===== config.mk =====
export PLATFORM = asap7
export DESIGN_NAME = bidir_bus_delay
export DESIGN_NICKNAME = d
export VERILOG_FILES = /design/src/rtl/bidir_bus_delay.sv
export SDC_FILE = /design/constraint.sdc
export NUM_CORES = 1
export LEC_CHECK = 0
export BUFFER_PORTS_ARGS = -buffer_cell BUFx2_ASAP7_75t_R
export CORE_UTILIZATION = 25
export CORNER = BC
export CTS_BUF_LIST = BUFx16f_ASAP7_75t_R
export DETAILED_ROUTE_END_ITERATION = 10
export GPL_ROUTABILITY_DRIVEN = 1
export PLACE_DENSITY_LB_ADDON = 0.3
export SYNTH_ARGS = -nofsm -noshare
export SYNTH_HDL_FRONTEND = slang
export SYNTH_SLANG_ARGS = --single-unit

===== constraint.sdc =====
# times in ps, capacitances in fF
create_clock -name clk -period 155 [get_ports clk]
set_input_delay 31 -clock clk [delete_from_list [all_inputs] [get_ports clk]]
set_output_delay 31 -clock clk [all_outputs]
set_load 0.5 [all_outputs]

===== src/rtl/bidir_bus_delay.sv =====
// bidir_bus_delay
//   Clocked half-duplex bridge between two tri-state bus agents (side A and
//   side B). Each direction has a fixed DELAY-stage {valid,data} pipeline.
//   An ownership FSM decides which side may push data. It also enforces a
//   TURNAROUND idle gap between owners, and it flags contention instead of
//   resolving it.
//
// Ports
//   clk, rst_n     rising-edge clock, asynchronous active-low reset
//   a_oe, a_do     side A drive enable / drive data
//   a_drv, a_q     delayed B data toward side A (valid / data)
//   b_oe, b_do     side B drive enable / drive data
//   b_drv, b_q     delayed A data toward side B (valid / data)
//   dir            0 IDLE, 1 A2B, 2 B2A, 3 TURN or CONFLICT
//   conflict       sticky contention flag, cleared only by reset
//   turn_err       high while any oe is asserted during TURN

module bidir_bus_delay #(
  parameter int WIDTH      = 8,
  parameter int DELAY      = 4,
  parameter int TURNAROUND = 2
) (
  input  logic             clk,
  input  logic             rst_n,
  input  logic             a_oe,
  input  logic [WIDTH-1:0] a_do,
  output logic             a_drv,
  output logic [WIDTH-1:0] a_q,
  input  logic             b_oe,
  input  logic [WIDTH-1:0] b_do,
  output logic             b_drv,
  output logic [WIDTH-1:0] b_q,
  output logic [1:0]       dir,
  output logic             conflict,
  output logic             turn_err
);

  typedef enum logic [2:0] {
    IDLE     = 3'd0,
    A2B      = 3'd1,
    B2A      = 3'd2,
    TURN     = 3'd3,
    CONFLICT = 3'd4
  } state_e;

  localparam int CW = (TURNAROUND > 1) ? $clog2(TURNAROUND) : 1;
  localparam logic [CW-1:0] TURN_LOAD = CW'((TURNAROUND > 0) ? TURNAROUND - 1 : 0);

  state_e           state_q;
  logic [CW-1:0]    turnCnt_q;
  logic             conflict_q;

  logic [DELAY-1:0] pipeAValid_q;
  logic [WIDTH-1:0] pipeAData_q [DELAY];
  logic [DELAY-1:0] pipeBValid_q;
  logic [WIDTH-1:0] pipeBData_q [DELAY];

  logic             pushA;
  logic             pushB;

  // A side may push while it owns the bus. It may also push on the IDLE edge
  // that grants it ownership, so the first beat of a burst is not lost.
  assign pushA = a_oe && ((state_q == A2B) || ((state_q == IDLE) && !b_oe));
  assign pushB = b_oe && ((state_q == B2A) || ((state_q == IDLE) && !a_oe));

  // Ownership FSM. When an owner releases (or contention clears), the FSM
  // goes through TURN for TURNAROUND cycles. With no gap configured, it
  // returns straight to IDLE.
  always_ff @(posedge clk or negedge rst_n) begin
    if (!rst_n) begin
      state_q    <= IDLE;
      turnCnt_q  <= '0;
      conflict_q <= 1'b0;
    end else begin
      case (state_q)
        IDLE: begin
          if (a_oe && b_oe) begin
            state_q    <= CONFLICT;
            conflict_q <= 1'b1;
          end else if (a_oe) begin
            state_q <= A2B;
          end else if (b_oe) begin
            state_q <= B2A;
          end
        end
        A2B, B2A: begin
          if ((state_q == A2B) ? b_oe : a_oe) begin
            state_q    <= CONFLICT;
            conflict_q <= 1'b1;
          end else if (!((state_q == A2B) ? a_oe : b_oe)) begin
            if (TURNAROUND == 0) begin
              state_q <= IDLE;
            end else begin
              state_q   <= TURN;
              turnCnt_q <= TURN_LOAD;
            end
          end
        end
        TURN: begin
          if (turnCnt_q == '0) begin
            state_q <= IDLE;
          end else begin
            turnCnt_q <= turnCnt_q - CW'(1);
          end
        end
        CONFLICT: begin
          if (!a_oe && !b_oe) begin
            if (TURNAROUND == 0) begin
              state_q <= IDLE;
            end else begin
              state_q   <= TURN;
              turnCnt_q <= TURN_LOAD;
            end
          end
        end
        default: state_q <= IDLE;
      endcase
    end
  end

  // Both pipelines shift every cycle whatever the FSM state. This lets an
  // old direction drain while the new one fills. Data is forced to zero on
  // invalid stages.
  always_ff @(posedge clk or negedge rst_n) begin
    if (!rst_n) begin
      pipeAValid_q <= '0;
      pipeBValid_q <= '0;
      for (int i = 0; i < DELAY; i++) begin
        pipeAData_q[i] <= '0;
        pipeBData_q[i] <= '0;
      end
    end else begin
      pipeAValid_q[0] <= pushA;
      pipeAData_q[0]  <= pushA ? a_do : '0;
      pipeBValid_q[0] <= pushB;
      pipeBData_q[0]  <= pushB ? b_do : '0;
      for (int i = 1; i < DELAY; i++) begin
        pipeAValid_q[i] <= pipeAValid_q[i-1];
        pipeAData_q[i]  <= pipeAData_q[i-1];
        pipeBValid_q[i] <= pipeBValid_q[i-1];
        pipeBData_q[i]  <= pipeBData_q[i-1];
      end
    end
  end

  assign b_drv = pipeAValid_q[DELAY-1];
  assign b_q   = pipeAData_q[DELAY-1];
  assign a_drv = pipeBValid_q[DELAY-1];
  assign a_q   = pipeBData_q[DELAY-1];

  always_comb begin
    dir = 2'd3;
    case (state_q)
      IDLE:    dir = 2'd0;
      A2B:     dir = 2'd1;
      B2A:     dir = 2'd2;
      default: dir = 2'd3;
    endcase
  end

  assign conflict = conflict_q;
  assign turn_err = (state_q == TURN) && (a_oe || b_oe);

endmodule


==> flow_metrics.env, run 1 <==
export IMPL_cts_tree="built"
export IMPL_p_leak_nw=21.0
export IMPL_cts_buffers=9
export IMPL_crit_required_ps=124
export IMPL_io_buffer_count=41
export IMPL_ctsHtreeMaxLevel=3
export IMPL_die_h_um=14.5
export IMPL_clkSinkCount=77
export IMPL_failed_checks="negative setup slack"
export IMPL_maxCapViolCount=0
export IMPL_fin_skew_ps=2.77
export IMPL_io_pins=42
export IMPL_worst_pin_slew_ps=67.4
export IMPL_endpoint="turn_err"
export IMPL_post_dp_cell_area_um2=46.7
export IMPL_max_freq_mhz=5810
export IMPL_start_util_pct=25.7
export IMPL_critical_path_top_delay_family="flip-flops"
export IMPL_path_cells="NOR2x1 -> OA211x2 -> BUFx3"
export IMPL_fillers=734
export IMPL_crit_arrival_ps=141
export IMPL_setup_tns_final_ps=-40.4
export IMPL_dp_hpwl_um=342
export IMPL_yosysSeqAreaShare_pct=75.2
export IMPL_synthesis_area_um2=38.8
export IMPL_place_ws_ps=3.92
export IMPL_postLayoutCoreUtil_pct=34.4
export IMPL_synth_area_top_cells="DFFASRHQNx1 (75%), INVx1 (8.9%), AND2x2 (4.1%)"
export IMPL_hold_viol=0
export IMPL_drive_gt1_share_pct=30.1
export IMPL_cp_num_buf_inv=1
export IMPL_rsz0062_at_grt="true"
export IMPL_grt_pass1_wl_um=839
export IMPL_dieWidth_um=14.5
export IMPL_viasPerCell=4.41
export IMPL_max_slew_margin_rel_pct=78.9
export IMPL_setup_viol=4
export IMPL_synth_top_cell_by_area="DFFASRHQNx1"
export IMPL_rows=45
export IMPL_drc=0
export IMPL_design_core_area_um2=151
export IMPL_crit_slowest_cell="DFFASRHQNx1"
export IMPL_final_nets=369
export IMPL_post_place_cells=415
export IMPL_seq_area_um2=29.2
export IMPL_r2r_slack_ps=-1
export IMPL_power_density_nw_per_um2=42600
export IMPL_first_global_vias=1901
export IMPL_critPathMaxStageDelay_ps=44
export IMPL_vias=1951
export IMPL_multi_input_area_um2=4.68
export IMPL_drt_wl_total_um=506
export IMPL_grtUsageTotal_pct=3.30
export IMPL_drtIter0Drc=32
export IMPL_overflow=0
export IMPL_area_growth_pct=33.7
export IMPL_yosysWarnings=1
export IMPL_final_area_um2=51.9
export IMPL_ys_top_cells_by_count="INVx1 (79), DFFASRHQNx1 (77), AND2x2 (18), BUFx2 (16)"
export IMPL_status="finished with violations"
export IMPL_crit_fanout=3
export IMPL_dr_pass1_iters=3
export IMPL_cp_startpoint="state_q[0]$_DFFE_PN0P_"
export IMPL_fin_crit_ps=172
export IMPL_min_path_type="in -> async"
export IMPL_synth_most_common_cell="INVx1"
export IMPL_layout_setup_ws_ps=-17.2
export IMPL_gp_congestion=0.535
export IMPL_n_antenna_cell=0
export IMPL_ys_flop_type="DFFASRHQNx1"
export IMPL_cp_num_cells=3
export IMPL_cp_end_kind="output port"
export IMPL_max_vdd_ir_drop_mv=7.20
export IMPL_ys_seq_elements=77
export IMPL_r2r_end="state_q[2]$_DFFE_PN0P_"
export IMPL_r2r_start="state_q[0]$_DFFE_PN0P_"
export IMPL_grt_max_degree=25
export IMPL_synth_cells=222
export IMPL_ant_nets=0
export IMPL_synth_avg_cell_area_um2=0.175
export IMPL_clk_pin_slew_ps=9
export IMPL_fin_cells=442
export IMPL_startpoint_type="register"
export IMPL_period_share_pct=111
export IMPL_wirelength_m2_um=183
export IMPL_wl_m4_um=49
export IMPL_cts_buffer_depth=2
export IMPL_root_buffer="BUFx16f"
export IMPL_dr_wl_m3_um=231
export IMPL_setup_worst_path_class="reg -> out"
export IMPL_reg2reg_depth=6
export IMPL_async_flop_share_pct=100
export IMPL_synth_top_area_share_pct=75.2
export IMPL_drv_slew=0
export IMPL_synthDistinctLibCells=19
export IMPL_dieArea_um2=209
export IMPL_clk_latency_ps=37
export IMPL_drt_wirelength_per_cell_um=1.14
[worst reg2reg max path, delay by kind of cell, from the launching register on]
kind                   cells  stage delay (ps)
AO/OA/AOI/OAI              1               25
buffers and inverters      3               46
flip-flops                 1               44
AND/OR/NAND/NOR            2               35
[cells in the final DEF (no fill, tap or decap), types with 4 or more instances in the layout]
master        n
AND2x2       17
BUFx16f       9
BUFx2        38
BUFx3        11
BUFx6f       11
DFFASRHQNx1  77
INVx1        78
INVx2         5
OA21x2        4
TIEHIx1      77
[worst min-delay path by stage]
stage,start,to,slack (ps),depth (start not counted)
after global routing,rst_n,a_q[0]$_DFF_PN0_,1,1
final,rst_n,a_q[0]$_DFF_PN0_,0.8,1
after detailed placement,pipeBData_q[28]$_DFF_PN0_,pipeBData_q[20]$_DFF_PN0_,31,1
after global placement,pipeAData_q[23]$_DFF_PN0_,pipeAData_q[15]$_DFF_PN0_,31,1
after floorplan,rst_n,a_q[0]$_DFF_PN0_,14,0
after CTS,rst_n,a_q[0]$_DFF_PN0_,0.8,1
[routing by layer]
layer	part of all wire [%]	track usage (%)	vias up
M6	0	0	0
M2	36	6.30	1047
M1	-	-	777
M7	0	0	-
M3	46	5.57	97
M5	8.1	2.73	0
M4	9.7	1.98	30
[through the flow]
step | power (W) | hold WS [ps]
final | 0.00221 | 0.758
after global routing | 0.00228 | 1.41
after CTS | 0.00217 | 0.787
after detailed placement | 0.00121 | 31.1
after global placement | 0.00120 | 30.9
after floorplan | 0.00113 | 14.1
[area by class of cell]
| type | count | area share (%) |
|---|---|---|
| sequential | 77 | 56.3 |
| timing repair buffer | 60 | 10.3 |
| multi-input combinational | 45 | 9.02 |
| inverter | 79 | 6.75 |
| tie | 77 | 6.49 |
| clock buffer | 9 | 5.57 |
| tap | 90 | 5.06 |
| clock inverter | 5 | 0.534 |
[report_power, final]
part / switching (W) / total, W / internal, W
logic: 0.000261 / 0.000588 / 0.000327
clock network: 0.000302 / 0.000837 / 0.000535
registers: 0.0000509 / 0.000786 / 0.000735
total: 0.000614 / 0.00221 / 0.00160
[cells by family after synthesis]
family	after synthesis	synth area share (%)
AOI/OAI and AO/OA	13	3.83
other	1	0.113
xor gates and xnor gates	1	0.413
buffers and inverters	100	13.5
DFF	77	75.2
and+or+nand+nor	30	6.91
[what timing repair did]
item / 4_1_cts / 5_1_grt
pin swaps: 16 / 8
gates resized for setup: 17 / 7
setup buffers: 9 / 3
hold buffers: 0 / 0
setup endpoints to repair: 3 / 22
gates cloned: 0 / 1
[flip-flops by register name (all words and copies together) (netlist names)]
signal and flops:
a_q 8, b_q 8, conflict 1, pipeAData_q 24
pipeAValid_q 4, pipeBData_q 24, pipeBValid_q 4, state_q 3
turnCnt_q 1
Power figures use the tool's default switching activity.
==> run 2, diff against run 1 <==
CORE_UTILIZATION = 50   (was 25)
CTS_BUF_LIST = BUFx8_ASAP7_75t_R   (was BUFx16f_ASAP7_75t_R)
clock period = 165 ps   (was 155 ps; I/O delays follow)
==> flow_metrics.env, run 2 (synthesis results as in run 1) <==
export IMPL_status="finished with violations"
export IMPL_failed_checks="negative setup slack"
export IMPL_drc=0
export IMPL_grt_max_degree=78
export IMPL_fin_cells=407
export IMPL_clk_latency_ps=39
export IMPL_fin_skew_ps=2.10
export IMPL_r2r_slack_ps=5
export IMPL_hold_viol=0
export IMPL_crit_arrival_ps=145
export IMPL_final_cell_mix="INVx1 (80), DFFASRHQNx1 (77), TIEHIx1 (77)"
export IMPL_max_vdd_ir_drop_mv=10.4
export IMPL_min_path_type="in -> async"
export IMPL_grt_pass1_wl_um=739
export IMPL_ant_nets=0
export IMPL_dieWidth_um=10.8
export IMPL_swShare_pct=28.8
export IMPL_crit_required_ps=132
export IMPL_layout_setup_ws_ps=-12.5
export IMPL_area_growth_pct=24.7
export IMPL_postLayoutCoreUtil_pct=64.0
export IMPL_cts_buffer_depth=2
export IMPL_cts_buffers=9
export IMPL_critPathMaxStageDelay_ps=47
export IMPL_io_pins=42
export IMPL_maxCapViolCount=0
export IMPL_share_seq_of_total_power_pct=43.2
export IMPL_dr_pass1_iters=3
export IMPL_crit_fanout=4
export IMPL_drt_wirelength_per_cell_um=1.06
export IMPL_period_share_pct=108
export IMPL_start_util_pct=51.3
export IMPL_dp_hpwl_um=305
export IMPL_setup_viol=3
export IMPL_rows=32
export IMPL_power_density_nw_per_um2=35300
export IMPL_design_core_area_um2=75.6
export IMPL_reg2reg_depth=5
export IMPL_max_slew_margin_rel_pct=58.8
export IMPL_r2r_end="state_q[0]$_DFFE_PN0P_"
export IMPL_largestRegisters="pipeAData_q (24), pipeBData_q (24)"
export IMPL_fillers=418
export IMPL_max_freq_mhz=5630
export IMPL_worst_pin_slew_ps=132
export IMPL_startpoint_type="register"
export IMPL_cp_end_kind="output port"
export IMPL_die_h_um=10.8
export IMPL_first_global_vias=1834
export IMPL_drt_wl_total_um=430
export IMPL_rsz0062_at_grt="true"
export IMPL_setup_worst_path_class="reg -> out"
export IMPL_comb_power_share_pct=24.7
export IMPL_io_buffer_count=41
export IMPL_drive_gt1_share_pct=27.1
export IMPL_gp_congestion=0.515
export IMPL_ctsHtreeMaxLevel=3
export IMPL_final_nets=358
export IMPL_clkSinkCount=77
export IMPL_fin_crit_ps=178
export IMPL_clk_pin_slew_ps=12
export IMPL_switchingPower_w=0.000492
export IMPL_post_place_cells=387
export IMPL_dieArea_um2=117
export IMPL_crit_slowest_cell="DFFASRHQNx1"
export IMPL_path_cells="NOR2x1 -> OA211x2 -> BUFx3"
export IMPL_p_leak_nw=17.7
export IMPL_pwr_share_clk_pct=32.1
export IMPL_overflow=0
export IMPL_n_antenna_cell=0
export IMPL_root_buffer="BUFx8"
export IMPL_ctsHoldBuffers=0
export IMPL_grtUsageTotal_pct=5.15
export IMPL_internal_power_w=0.00122
export IMPL_cts_tree="built"
export IMPL_drv_slew=0
export IMPL_vias=1856
export IMPL_drtIter0Drc=71
export IMPL_r2r_start="state_q[1]$_DFFE_PN0P_"
export IMPL_final_common_cell="INVx1"
export IMPL_viasPerCell=4.56
==> run 2: changes by cell type in the layout (fill, tap and decap cells not counted), moves of 2 or more <==
cell     delta
NAND2x1     +2
NAND2x2     -2
INVx2       -3
BUFx8      +11
BUFx16f     -9
INVx1       +2
BUFx6f     -10
==> run 2: worst max-delay path by stage <==
stage,from,to,slack [ps],depth (start not counted)
floorplan,state_q[1]$_DFFE_PN0P_,state_q[0]$_DFFE_PN0P_,27,4
global route,state_q[1]$_DFFE_PN0P_,turn_err,-18,3
global placement,state_q[2]$_DFFE_PN0P_,pipeAData_q[25]$_DFF_PN0_,16,3
CTS,state_q[1]$_DFFE_PN0P_,turn_err,-12,3
finish,state_q[1]$_DFFE_PN0P_,turn_err,-13,3
detailed placement,state_q[2]$_DFFE_PN0P_,state_q[2]$_DFFE_PN0P_,13,4
==> run 2: final cells by class <==
class | instances | area, µm² | share of cell area, %
Clock buffer | 11 | 1.92 | 3.98
Timing Repair Buffer | 50 | 3.88 | 8.02
Tap cell | 64 | 1.87 | 3.86
Multi-Input combinational cell | 44 | 4.39 | 9.07
Tie cell | 77 | 3.37 | 6.96
Sequential cell | 77 | 29.2 | 60.3
Clock inverter | 5 | 0.306 | 0.633
Inverter | 79 | 3.46 | 7.14
==> run 2: repair_timing <==
action | 4_1_cts | 5_1_grt
setup buffers | 5 | 0
resized for setup | 4 | 0
pin swaps | 3 | 0
gates cloned | 0 | 0
setup endpoints to repair | 3 | 3
==> run 2: critical path: cells and delay by family (launching register included) <==
kind	cells	cell delay [ps]
compound gates	1	29
simple gates	1	16
buf+inv	1	13
flops	1	47
==> run 2: power groups by stage <==
stage / Combinational [W] / Sequential [W] / Clock [W]
2_1_floorplan: 0.000318 / 0.000743 / 0
3_3_place_gp: 0.000360 / 0.000758 / 0
3_5_place_dp: 0.000368 / 0.000761 / 0
4_1_cts: 0.000420 / 0.000739 / 0.000555
5_1_grt: 0.000445 / 0.000744 / 0.000574
6_report: 0.000422 / 0.000738 / 0.000548
==> run 2: per-layer routing <==
metal	part of all wire (%)	vias up	GRT usage, %	routed length [µm]
M3	56	88	11.3	239
M1	-	754	-	-
M6	0	0	0	0
M7	0	-	0	0
M4	10	25	2.21	44
M2	29	989	8.83	125
M5	4.7	0	2.89	20
==> run 2: stage by stage <==
step	TNS [ps]	hold slack (ps)	setup WS, ps	total power, W	area (µm²)
floorplan	0	16.1	27.1	0.00106	42.1
global placement	0	30.9	16.3	0.00112	45.7
detailed placement	0	31.1	13.3	0.00113	45.7
CTS	-12.0	4.44	-12.0	0.00171	48.4
global route	-25.5	3.26	-18.0	0.00176	48.4
finish	-13.9	2.81	-12.5	0.00171	48.4
